===== src/rtl/oaram_packer.sv =====
// oaram_packer: compresses a dense stream of 8-bit activations into
// (value, zero-run index) entries and writes them to the output activation RAM.
// A zero run that reaches the largest index emits a filler entry of value 0.
// Zero beats still pending when the group ends are dropped, not written.
// Optional build macro: OARAM_PACKER_RELU_EN. When it is defined, in_value is
// treated as signed and negative values count as zero (ReLU). When it is not
// defined, only the value 0 counts as zero.
module oaram_packer #(
  parameter int RAM_WIDTH   = 10,
  parameter int INDEX_WIDTH = 4
) (
  input  logic                   clk,
  input  logic                   reset,
  input  logic                   start,
  input  logic [RAM_WIDTH-1:0]   base_address,
  input  logic                   in_valid,
  input  logic [7:0]             in_value,
  input  logic                   in_last,
  output logic                   in_ready,
  output logic [7:0]             oaram_value,
  output logic [INDEX_WIDTH-1:0] oaram_index,
  output logic [RAM_WIDTH-1:0]   oaram_address,
  output logic                   oaram_write_enable,
  output logic                   done,
  output logic [RAM_WIDTH:0]     entry_count,
  output logic                   overflow
);

  typedef enum logic [1:0] {
    IDLE = 2'd0,
    RUN  = 2'd1,
    DONE = 2'd2
  } state_t;

  localparam logic [INDEX_WIDTH-1:0] RUN_MAX  = {INDEX_WIDTH{1'b1}};
  localparam logic [INDEX_WIDTH-1:0] RUN_ZERO = {INDEX_WIDTH{1'b0}};
  localparam logic [RAM_WIDTH-1:0]   PTR_MAX  = {RAM_WIDTH{1'b1}};

  state_t                 state_r;
  logic [RAM_WIDTH-1:0]   ptr_r;
  logic [INDEX_WIDTH-1:0] run_r;

  logic                   beat_s;
  logic                   zero_s;
  logic                   write_req_s;
  logic [7:0]             write_value_s;
  logic [INDEX_WIDTH-1:0] write_index_s;
  logic [INDEX_WIDTH-1:0] run_next_s;

  // Decides whether a beat is a zero for packing purposes.
  function automatic logic is_zero(input logic [7:0] v);
`ifdef OARAM_PACKER_RELU_EN
    return (v == 8'd0) || v[7];
`else
    return (v == 8'd0);
`endif
  endfunction

  // Classify the current beat and work out the entry it produces, if any.
  always_comb begin
    beat_s        = in_valid && in_ready;
    zero_s        = is_zero(in_value);
    write_req_s   = 1'b0;
    write_value_s = 8'd0;
    write_index_s = run_r;
    run_next_s    = run_r;
    if (!beat_s) begin
      run_next_s = run_r;
    end else if (!zero_s) begin
      write_req_s   = 1'b1;
      write_value_s = in_value;
      write_index_s = run_r;
      run_next_s    = RUN_ZERO;
    end else if (in_last) begin
      // Trailing zeros at the end of the group are discarded.
      run_next_s = RUN_ZERO;
    end else if (run_r == RUN_MAX) begin
      write_req_s   = 1'b1;
      write_value_s = 8'd0;
      write_index_s = RUN_MAX;
      run_next_s    = RUN_ZERO;
    end else begin
      run_next_s = run_r + 1'b1;
    end
  end

  // Group state machine with registered RAM write port and status outputs.
  always_ff @(posedge clk) begin
    if (reset) begin
      state_r            <= IDLE;
      in_ready           <= 1'b0;
      oaram_write_enable <= 1'b0;
      done               <= 1'b0;
      overflow           <= 1'b0;
      entry_count        <= {(RAM_WIDTH+1){1'b0}};
      oaram_value        <= 8'd0;
      oaram_index        <= RUN_ZERO;
      oaram_address      <= {RAM_WIDTH{1'b0}};
      run_r              <= RUN_ZERO;
      ptr_r              <= {RAM_WIDTH{1'b0}};
    end else begin
      oaram_write_enable <= 1'b0;
      done               <= 1'b0;
      case (state_r)
        IDLE: begin
          if (start) begin
            ptr_r       <= base_address;
            run_r       <= RUN_ZERO;
            entry_count <= {(RAM_WIDTH+1){1'b0}};
            overflow    <= 1'b0;
            in_ready    <= 1'b1;
            state_r     <= RUN;
          end else begin
            state_r <= IDLE;
          end
        end
        RUN: begin
          run_r <= run_next_s;
          // Once the last address has been written, the group keeps
          // consuming beats but nothing more reaches the RAM.
          if (write_req_s && !overflow) begin
            oaram_write_enable <= 1'b1;
            oaram_value        <= write_value_s;
            oaram_index        <= write_index_s;
            oaram_address      <= ptr_r;
            ptr_r              <= ptr_r + 1'b1;
            entry_count        <= entry_count + 1'b1;
            if (ptr_r == PTR_MAX) begin
              overflow <= 1'b1;
            end else begin
              overflow <= overflow;
            end
          end else begin
            ptr_r <= ptr_r;
          end
          if (beat_s && in_last) begin
            in_ready <= 1'b0;
            done     <= 1'b1;
            state_r  <= DONE;
          end else begin
            state_r <= RUN;
          end
        end
        DONE: begin
          state_r <= IDLE;
        end
        default: begin
          in_ready <= 1'b0;
          state_r  <= IDLE;
        end
      endcase
    end
  end

endmodule


===== config.mk =====
export PLATFORM = asap7
export DESIGN_NAME = oaram_packer
export DESIGN_NICKNAME = d
export VERILOG_FILES = /design/src/rtl/oaram_packer.sv
export SDC_FILE = /design/constraint.sdc
export NUM_CORES = 1
export LEC_CHECK = 0
export BUFFER_PORTS_ARGS = -buffer_cell BUFx4_ASAP7_75t_R
export CORE_MARGIN = 0.75
export CORE_UTILIZATION = 35
export CORNER = BC
export DETAILED_ROUTE_END_ITERATION = 6
export MAX_ROUTING_LAYER = M5
export PLACE_DENSITY = 0.6
export SYNTH_ARGS = -nofsm -noshare
export SYNTH_HDL_FRONTEND = slang
export SYNTH_SLANG_ARGS = --single-unit

===== constraint.sdc =====
# times in ps, capacitances in fF
create_clock -name clk -period 190 [get_ports clk]
set_input_delay 9.5 -clock clk [delete_from_list [all_inputs] [get_ports clk]]
set_output_delay 9.5 -clock clk [all_outputs]
set_load 0.5 [all_outputs]

# Word-level counts from Yosys, hierarchy flattened
# Cells that the tools add are included.
# totals
reg_bits	53
in_bits	23
output_inout_bits	37
wordCells	72
# op_classes
add_sub_neg	3
n_eq_ne	9
n_mux	34
bitwise_logic	2
reduce_logical	13
# ops
cell	n
$mux 4	9
$mux 11	2
$pmux 11 s2	1
$mux 10	2
$pmux 10 s2	1
$mux 8	2
$mux 1	12
$add 11x1->11 const B	1
$add 10x1->10 const B	1
$eq 10x10->1 const B	1
$ne 2x2->1 const B	5
$reduce_and 3->1	3
$logic_not 8->1	1
$pmux 4 s2	1
$add 4x1->4 const B	1
$eq 4x4->1 const B	1
$pmux 2 s2	1
$reduce_and 4->1	1
$logic_and 1x1->1	3
$pmux 1 s3	1
$eq 2x1->1 const B	1
$eq 2x2->1 const B	1
$logic_not 2->1	1
$mux 2	1
6 further kinds	7

# Longest topological paths before layout
# Gate-level depths: netlist (run 1).
# depth
depth_word	8
depth_mapped	7
depth_no_buf	5

# Worst setup path before layout (run 1)
# No wires, ideal clock.
# synth_timing
path_kind	register to register
start	register entry_count[0]
end	register entry_count[10]
setup_time_ps	13.9
t_arrival_ps	171.6
t_required_ps	176.1
slack_ps	4.5
path_stages_with_launch	6
n_path_buf	0
synth_period_minus_slack_ps	185.5
cell_sequence	DFFHQNx1 -> OR3x1 -> OR3x1 -> OR3x2 -> OR3x1 -> AOI22x1
# synth_between
elab_chain_cells	3
# synth_lines
element	line	rtl
from (decl)	25	output logic [RAM_WIDTH:0] entry_count,
from (signal assigned)	95	entry_count <= {(RAM_WIDTH+1){1'b0}};
from (signal assigned)	109	entry_count <= {(RAM_WIDTH+1){1'b0}};
from (signal assigned)	127	entry_count <= entry_count + 1'b1;
$add 11x1->11	127	
$mux 11	121	if (write_req_s && !overflow) begin
$pmux 11 s2	104	case (state_r)
# Every way passes these cells. The select of a mux whose other input is x is not followed.
# A chain may end at the register's enable or synchronous reset.

# Final worst setup path (run 1)
# layout_timing
start	register ptr_r[3]
end	register ptr_r[8]
# layout_between
elab_chain_cells	3
# layout_lines
element	line	rtl
from (decl)	40	logic [RAM_WIDTH-1:0] ptr_r;
from (signal assigned)	100	ptr_r <= {RAM_WIDTH{1'b0}};
from (signal assigned)	107	ptr_r <= base_address;
from (signal assigned)	126	ptr_r <= ptr_r + 1'b1;
$add 10x1->10	126	
$mux 10	121	
$pmux 10 s2	104	
# Every way passes these cells. The select of a mux whose other input is x is not followed.

==> results of run 1 <==
## critical path: stages, from the launching register on
cell      delay (ps)
DFFHQNx1          45
OR4x1             36
OR4x1             37
OR4x1             29
AO21x1            17
AOI21x1            8
## metal layers
layer | global-route usage | vias to the layer above | wire length, um
M7 | - | - | 0
M3 | 0.140 | 155 | 386
M5 | 0.0170 | 0 | 20
M4 | 0.0176 | 31 | 52
M2 | 0.167 | 1603 | 336
M6 | - | 0 | 0
M1 | - | 1272 | -
## layout make-up
class	count	area share
clock buffer	6	0.0155
clock inverter	2	0.00817
inverter	48	0.0417
multi-input combinational	186	0.372
sequential	53	0.299
tap	76	0.0428
timing repair buffer	123	0.221
## metrics by stage
step / instance area, um^2 / util / hold WS, ps
after floorplan: 38.2 / - / 17.8
after detailed placement: 48.2 / 0.451 / 36.8
final: 51.7 / 0.484 / 1.57
after global placement: 48.2 / 0.451 / 37.0
after global routing: 51.7 / 0.484 / 1.47
after CTS: 51.5 / 0.482 / 0.407
## power by group
| group | leakage [nW] | internal, mW | total [mW] | switching (mW) |
|---|---|---|---|---|
| Sequential | 8.69 | 0.444 | 0.455 | 0.0101 |
| Combinational | 25.4 | 0.102 | 0.188 | 0.0861 |
| Clock | 0.850 | 0.118 | 0.272 | 0.154 |
| Total | 35.0 | 0.664 | 0.914 | 0.250 |
## worst paths after layout
| path | endpoint | slack (ps) |
|---|---|---|
| worst max-delay path | ptr_r[8] | 5 |
| worst min-delay path | run_r[2] | 2 |
| worst max register to register | ptr_r[8] | 5 |
| worst min register to register | entry_count[10] | 39 |
## registers in the layout (all words and copies together) (netlist names)
signal	count
in_ready	1
oaram_address	10
oaram_value	8
entry_count	11
state_r	2
ptr_r	10
oaram_write_enable	1
overflow	1
oaram_index	4
run_r	4
done	1
## cells by family (layout without fill, tap and decap cells)
kind of cell              count (synthesis)  count (layout)  synth area share
buffers and inverters                    64             179            0.0930
xor gates and xnor gates                  2               2           0.00839
DFF                                      53              53             0.404
and+or+nand+nor                          85              85             0.208
AOI/OAI and AO/OA                        99              99             0.286
## synthesized netlist by cell type (all sizes together)
| cell type | n | area (um^2) |
|---|---|---|
| OR2 | 2 | 0.175 |
| OA211 | 23 | 2.68 |
| AOI221 | 1 | 0.204 |
| NOR2 | 11 | 0.962 |
| BUF | 16 | 1.40 |
| AND2 | 9 | 0.846 |
| AOI211 | 1 | 0.175 |
| OA21 | 8 | 0.816 |
| AOI22 | 2 | 0.292 |
| NAND2 | 21 | 1.84 |
| AO211 | 1 | 0.233 |
| OR3 | 15 | 1.33 |
| XOR2 | 2 | 0.321 |
| AND3 | 14 | 1.22 |
| OAI21 | 10 | 1.17 |
| AO221 | 2 | 0.292 |
| NOR3 | 1 | 0.160 |
| DFFHQN | 53 | 15.5 |
| INV | 48 | 2.16 |
| AO21 | 34 | 2.99 |
| OR4 | 9 | 0.919 |
| AO22 | 1 | 0.131 |
| AND4 | 1 | 0.102 |
| OR5 | 1 | 0.117 |
| AOI21 | 10 | 1.17 |
| AO32 | 5 | 0.583 |
| OA31 | 1 | 0.219 |
| AND5 | 1 | 0.292 |
## what timing repair did
action | 4_1_cts | 5_1_grt
endpoints found under the setup margin | 0 | 10
resized for setup | 0 | 1
hold buffers | 29 | 0
setup buffers | 0 | 2
endpoints found under the hold margin | 23 | 0
==> impl_metrics.ini, run 1 <==
[status]
status = completed

[final_layout]
layout_common_cells = BUFx4 (59), DFFHQNx1 (53), INVx1 (46)
diodes = 0
mostFrequentLayoutCell = BUFx4
area.sequential_um2 = 15.5
syn_to_final_growth_pct = 35.3
final_cells = 494
fin_nets = 440
drive_gt1_frac = 0.438
fillers = 597
multi_input_area_um2 = 19.2

[flow_run]
cap_violations = 0

[timing]
fin_tns_setup_ps = 0
setup_viol = 0
fmax_mhz = 5390
slew_viol_final = 0
hold_viol = 0
worst_slack_ps = 4.50
period_needed_ps = 185
fin_crit_sh = 0.976
max_slew_margin = 0.830
worst_pin_slew_ps = 54.4
finClkSkew_ps = 5.39
rsz0062_at_grt = false

[detailed_routing]
drt-initial-drc-count = 82
vias_per_cell = 6.20
drt.antenna.violating_nets = 0
post_drt_wl_per_cell_um = 1.61
drtPass1Iterations = 4
drc = 0
wirelength_um = 796
num_vias = 3061

[setup_path]
cp.required_ps = 222
end_kind = flop
start_kind = flop
cp_max_fo = 4
critical_path.startpoint = ptr_r[3]
r2r-start = ptr_r[3]
arrival_ps = 218
rr_worst_depth = 5
path_class = reg2reg

[place]
place.port_buffers = 59
gp_congestion = 0.592
dp_slack_ps = 4.45
dp.cells = 455
dp_hpwl_um = 603

[logic_synthesis]
syn-cell-area_um2 = 38.2
ys_types = 35
ys_ff_latch = 53
syn_area_per_cell_um2 = 0.126
yosys_warnings = 1
seq_area_frac_synth = 0.404
syn_inst = 303
syn_nets = 326

[floorplanning]
io_pins = 60
initial_utilization = 0.358
dieHeight_um = 12.0
core_um2 = 107
row_count = 38
die_w_um = 12.0
die_area_um2 = 143

[cts]
cts_root_buf = BUFx2
cts_tree = built
cts_sinks = 53
numCtsBuffers = 5
clockBufferDepth = 2
clk_latency_ps = 45
clkSlewWorstSetupHoldPaths_ps = 41
h-tree-depth = 2

[global_route]
grt_max_degree = 30
grt_pass1_vias = 2913
track_usage = 0.0913
grt_pass1_wl_um = 1280
overflow = 0

[hold_path]
hp-start = in_last
hold_class = in2reg
hold_depth = 4

[power]
total_power_mw = 0.914
powerDensity_nw_per_um2 = 17700
peakVddDrop_mv = 8.12
total_leakage_power_nw = 35.0
Note: power is estimated with default switching activity, not from simulation.
==> run 2: changes to the inputs <==
--- a/config.mk
+++ b/config.mk
@@ -6,12 +6,14 @@
 export NUM_CORES = 1
 export LEC_CHECK = 0
 export BUFFER_PORTS_ARGS = -buffer_cell BUFx4_ASAP7_75t_R
+export CELL_PAD_IN_SITES_DETAIL_PLACEMENT = 1
+export CELL_PAD_IN_SITES_GLOBAL_PLACEMENT = 2
 export CORE_MARGIN = 0.75
-export CORE_UTILIZATION = 35
+export CORE_UTILIZATION = 32
 export CORNER = BC
 export DETAILED_ROUTE_END_ITERATION = 6
 export MAX_ROUTING_LAYER = M5
-export PLACE_DENSITY = 0.6
+export PLACE_DENSITY = 0.8
 export SYNTH_ARGS = -nofsm -noshare
 export SYNTH_HDL_FRONTEND = slang
 export SYNTH_SLANG_ARGS = --single-unit
==> run 2 against run 1 <==
Against the previous run:
- clock skew fell by 2.6 ps
- non-clock buffer count fell by 13
- clock-buffer cell count did not move
- worst hold slack got worse by 1.1 ps
- critical path type unchanged
- via count fell by 1.3%
==> impl_metrics.ini, run 2 (synthesized netlist as in run 1, its figures left out) <==
[status]
status = completed

[floorplanning]
io_pins = 60
dieHeight_um = 12.4
die_area_um2 = 155
row_count = 40
initial_utilization = 0.325
die_w_um = 12.4
core_um2 = 118

[setup_path]
cp.required_ps = 223
path_class = reg2reg
r2r-start = state_r[0]
r2r_slack_ps = 6
rr_worst_depth = 5
critical_path.startpoint = state_r[0]
r2r-end = entry_count[5]
cp_slowest_cell = DFFHQNx1
cp_max_fo = 9
end_kind = flop
start_kind = flop
max_stage_delay_ps = 50
path_cells = INVx4, AND5x2, NAND2x1, OR4x1, AOI21x1
arrival_ps = 217

[global_route]
grt_pass1_vias = 3042
overflow = 0
grt_max_degree = 30
track_usage = 0.0883
grt_pass1_wl_um = 1350

[timing]
worst_slack_ps = 5.87
slew_viol_final = 0
max_slew_margin = 0.822
worst_pin_slew_ps = 56.9
hold_viol = 0
rsz0062_at_grt = true
fmax_mhz = 5430
setup_viol = 0
fin_crit_sh = 0.969
hold_ws_ps = 0.515
finClkSkew_ps = 2.75
period_needed_ps = 184

[power]
total_leakage_power_nw = 34.0
peakVddDrop_mv = 6.20
total_power_mw = 0.881
powerDensity_nw_per_um2 = 17400

[place]
placed_area_um2 = 48.2
dp_hpwl_um = 642
place.port_buffers = 59
dp_slack_ps = 3.20
dp.cells = 457
gp_congestion = 0.607

[cts]
cts_setup_buffers = 0
clkSlewWorstSetupHoldPaths_ps = 22
cts_tree = built
h-tree-depth = 2
cts_sinks = 53
clockBufferDepth = 2
cts_resized = 0
cts_root_buf = BUFx4
numCtsBuffers = 5
clk_latency_ps = 44

[final_layout]
final_cells = 485
layout_common_cells = BUFx4 (64), DFFHQNx1 (53), INVx1 (46)
diodes = 0
reg.largest.list = entry_count: 11 flops, oaram_address: 10 flops, ptr_r: 10 flops
fin_nets = 427
drive_gt1_frac = 0.417
largest_register = entry_count
syn_to_final_growth_pct = 32.2
mostFrequentLayoutCell = BUFx4
largest_reg_flops = 11
final_cell_area_um2 = 50.5

[detailed_routing]
wirelength_um = 837
drc = 0
drt.antenna.violating_nets = 0
vias_per_cell = 6.23
drt-m2-wl_um = 367
dr_wl_m4_um = 51
drt-initial-drc-count = 73
drtPass1Iterations = 4
m3_length_um = 396
num_vias = 3022
post_drt_wl_per_cell_um = 1.73

[hold_path]
hold_depth = 3
hp-start = base_address[5]
hold_class = in2reg
min_delay_worst_endpoint = ptr_r[5]

[flow_run]
cap_violations = 0
## run 2: cell types whose count changed in the layout (fill, tap and decap cells not counted), sizes merged
cell	change
INV	+1
CKINVDC	-1
BUF	-13
## run 2: layout make-up
| type | count | area (um^2) |
|---|---|---|
| repair buffers | 110 | 10.5 |
| fillers | 789 | 67.3 |
| flip-flops and latches | 53 | 15.5 |
| well taps | 80 | 2.33 |
| clock inverters | 2 | 0.146 |
| clock buffers | 6 | 0.744 |
| multi-input cells | 186 | 19.2 |
| inverters | 48 | 2.16 |
## run 2: worst max-delay path by stage
stage / cells past startpoint / end
2_1_floorplan: 5 / entry_count[10]
3_3_place_gp: 6 / run_r[3]
3_5_place_dp: 6 / run_r[3]
4_1_cts: 6 / run_r[3]
5_1_grt: 5 / entry_count[5]
6_report: 5 / entry_count[5]
## run 2: what timing repair did
action / CTS / global route
endpoints found under the hold margin: 18 / 2
setup endpoints to repair: 0 / 1
hold buffers: 18 / 2
## run 2: critical path: cells and delay by family (launching register included)
kind                   cells  cell delay (ps)
buffers and inverters      1               11
flip-flops                 1               50
AO/OA/AOI/OAI              1                9
AND/OR/NAND/NOR            3              100
## run 2: where the power goes
group	switching, mW	leakage, nW	total (mW)	internal, mW
combinational	0.0847	24.6	0.182	0.0970
sequential	0.0108	8.69	0.454	0.443
clock	0.140	0.707	0.245	0.105
total	0.236	34.0	0.881	0.645
## run 2: per-layer routing
metal	vias up	part of all wire	GRT usage
M1	1246	-	-
M2	1606	0.44	0.158
M3	135	0.47	0.138
M4	35	0.061	0.0179
M5	0	0.025	0.0161
M6	0	0	-
M7	-	0	-
## run 2: through the flow
stage                      util  setup TNS (ps)
after floorplan               -               0
after global placement    0.409               0
after detailed placement  0.409               0
after CTS                 0.428               0
after global routing      0.429          -0.414
final                     0.429               0
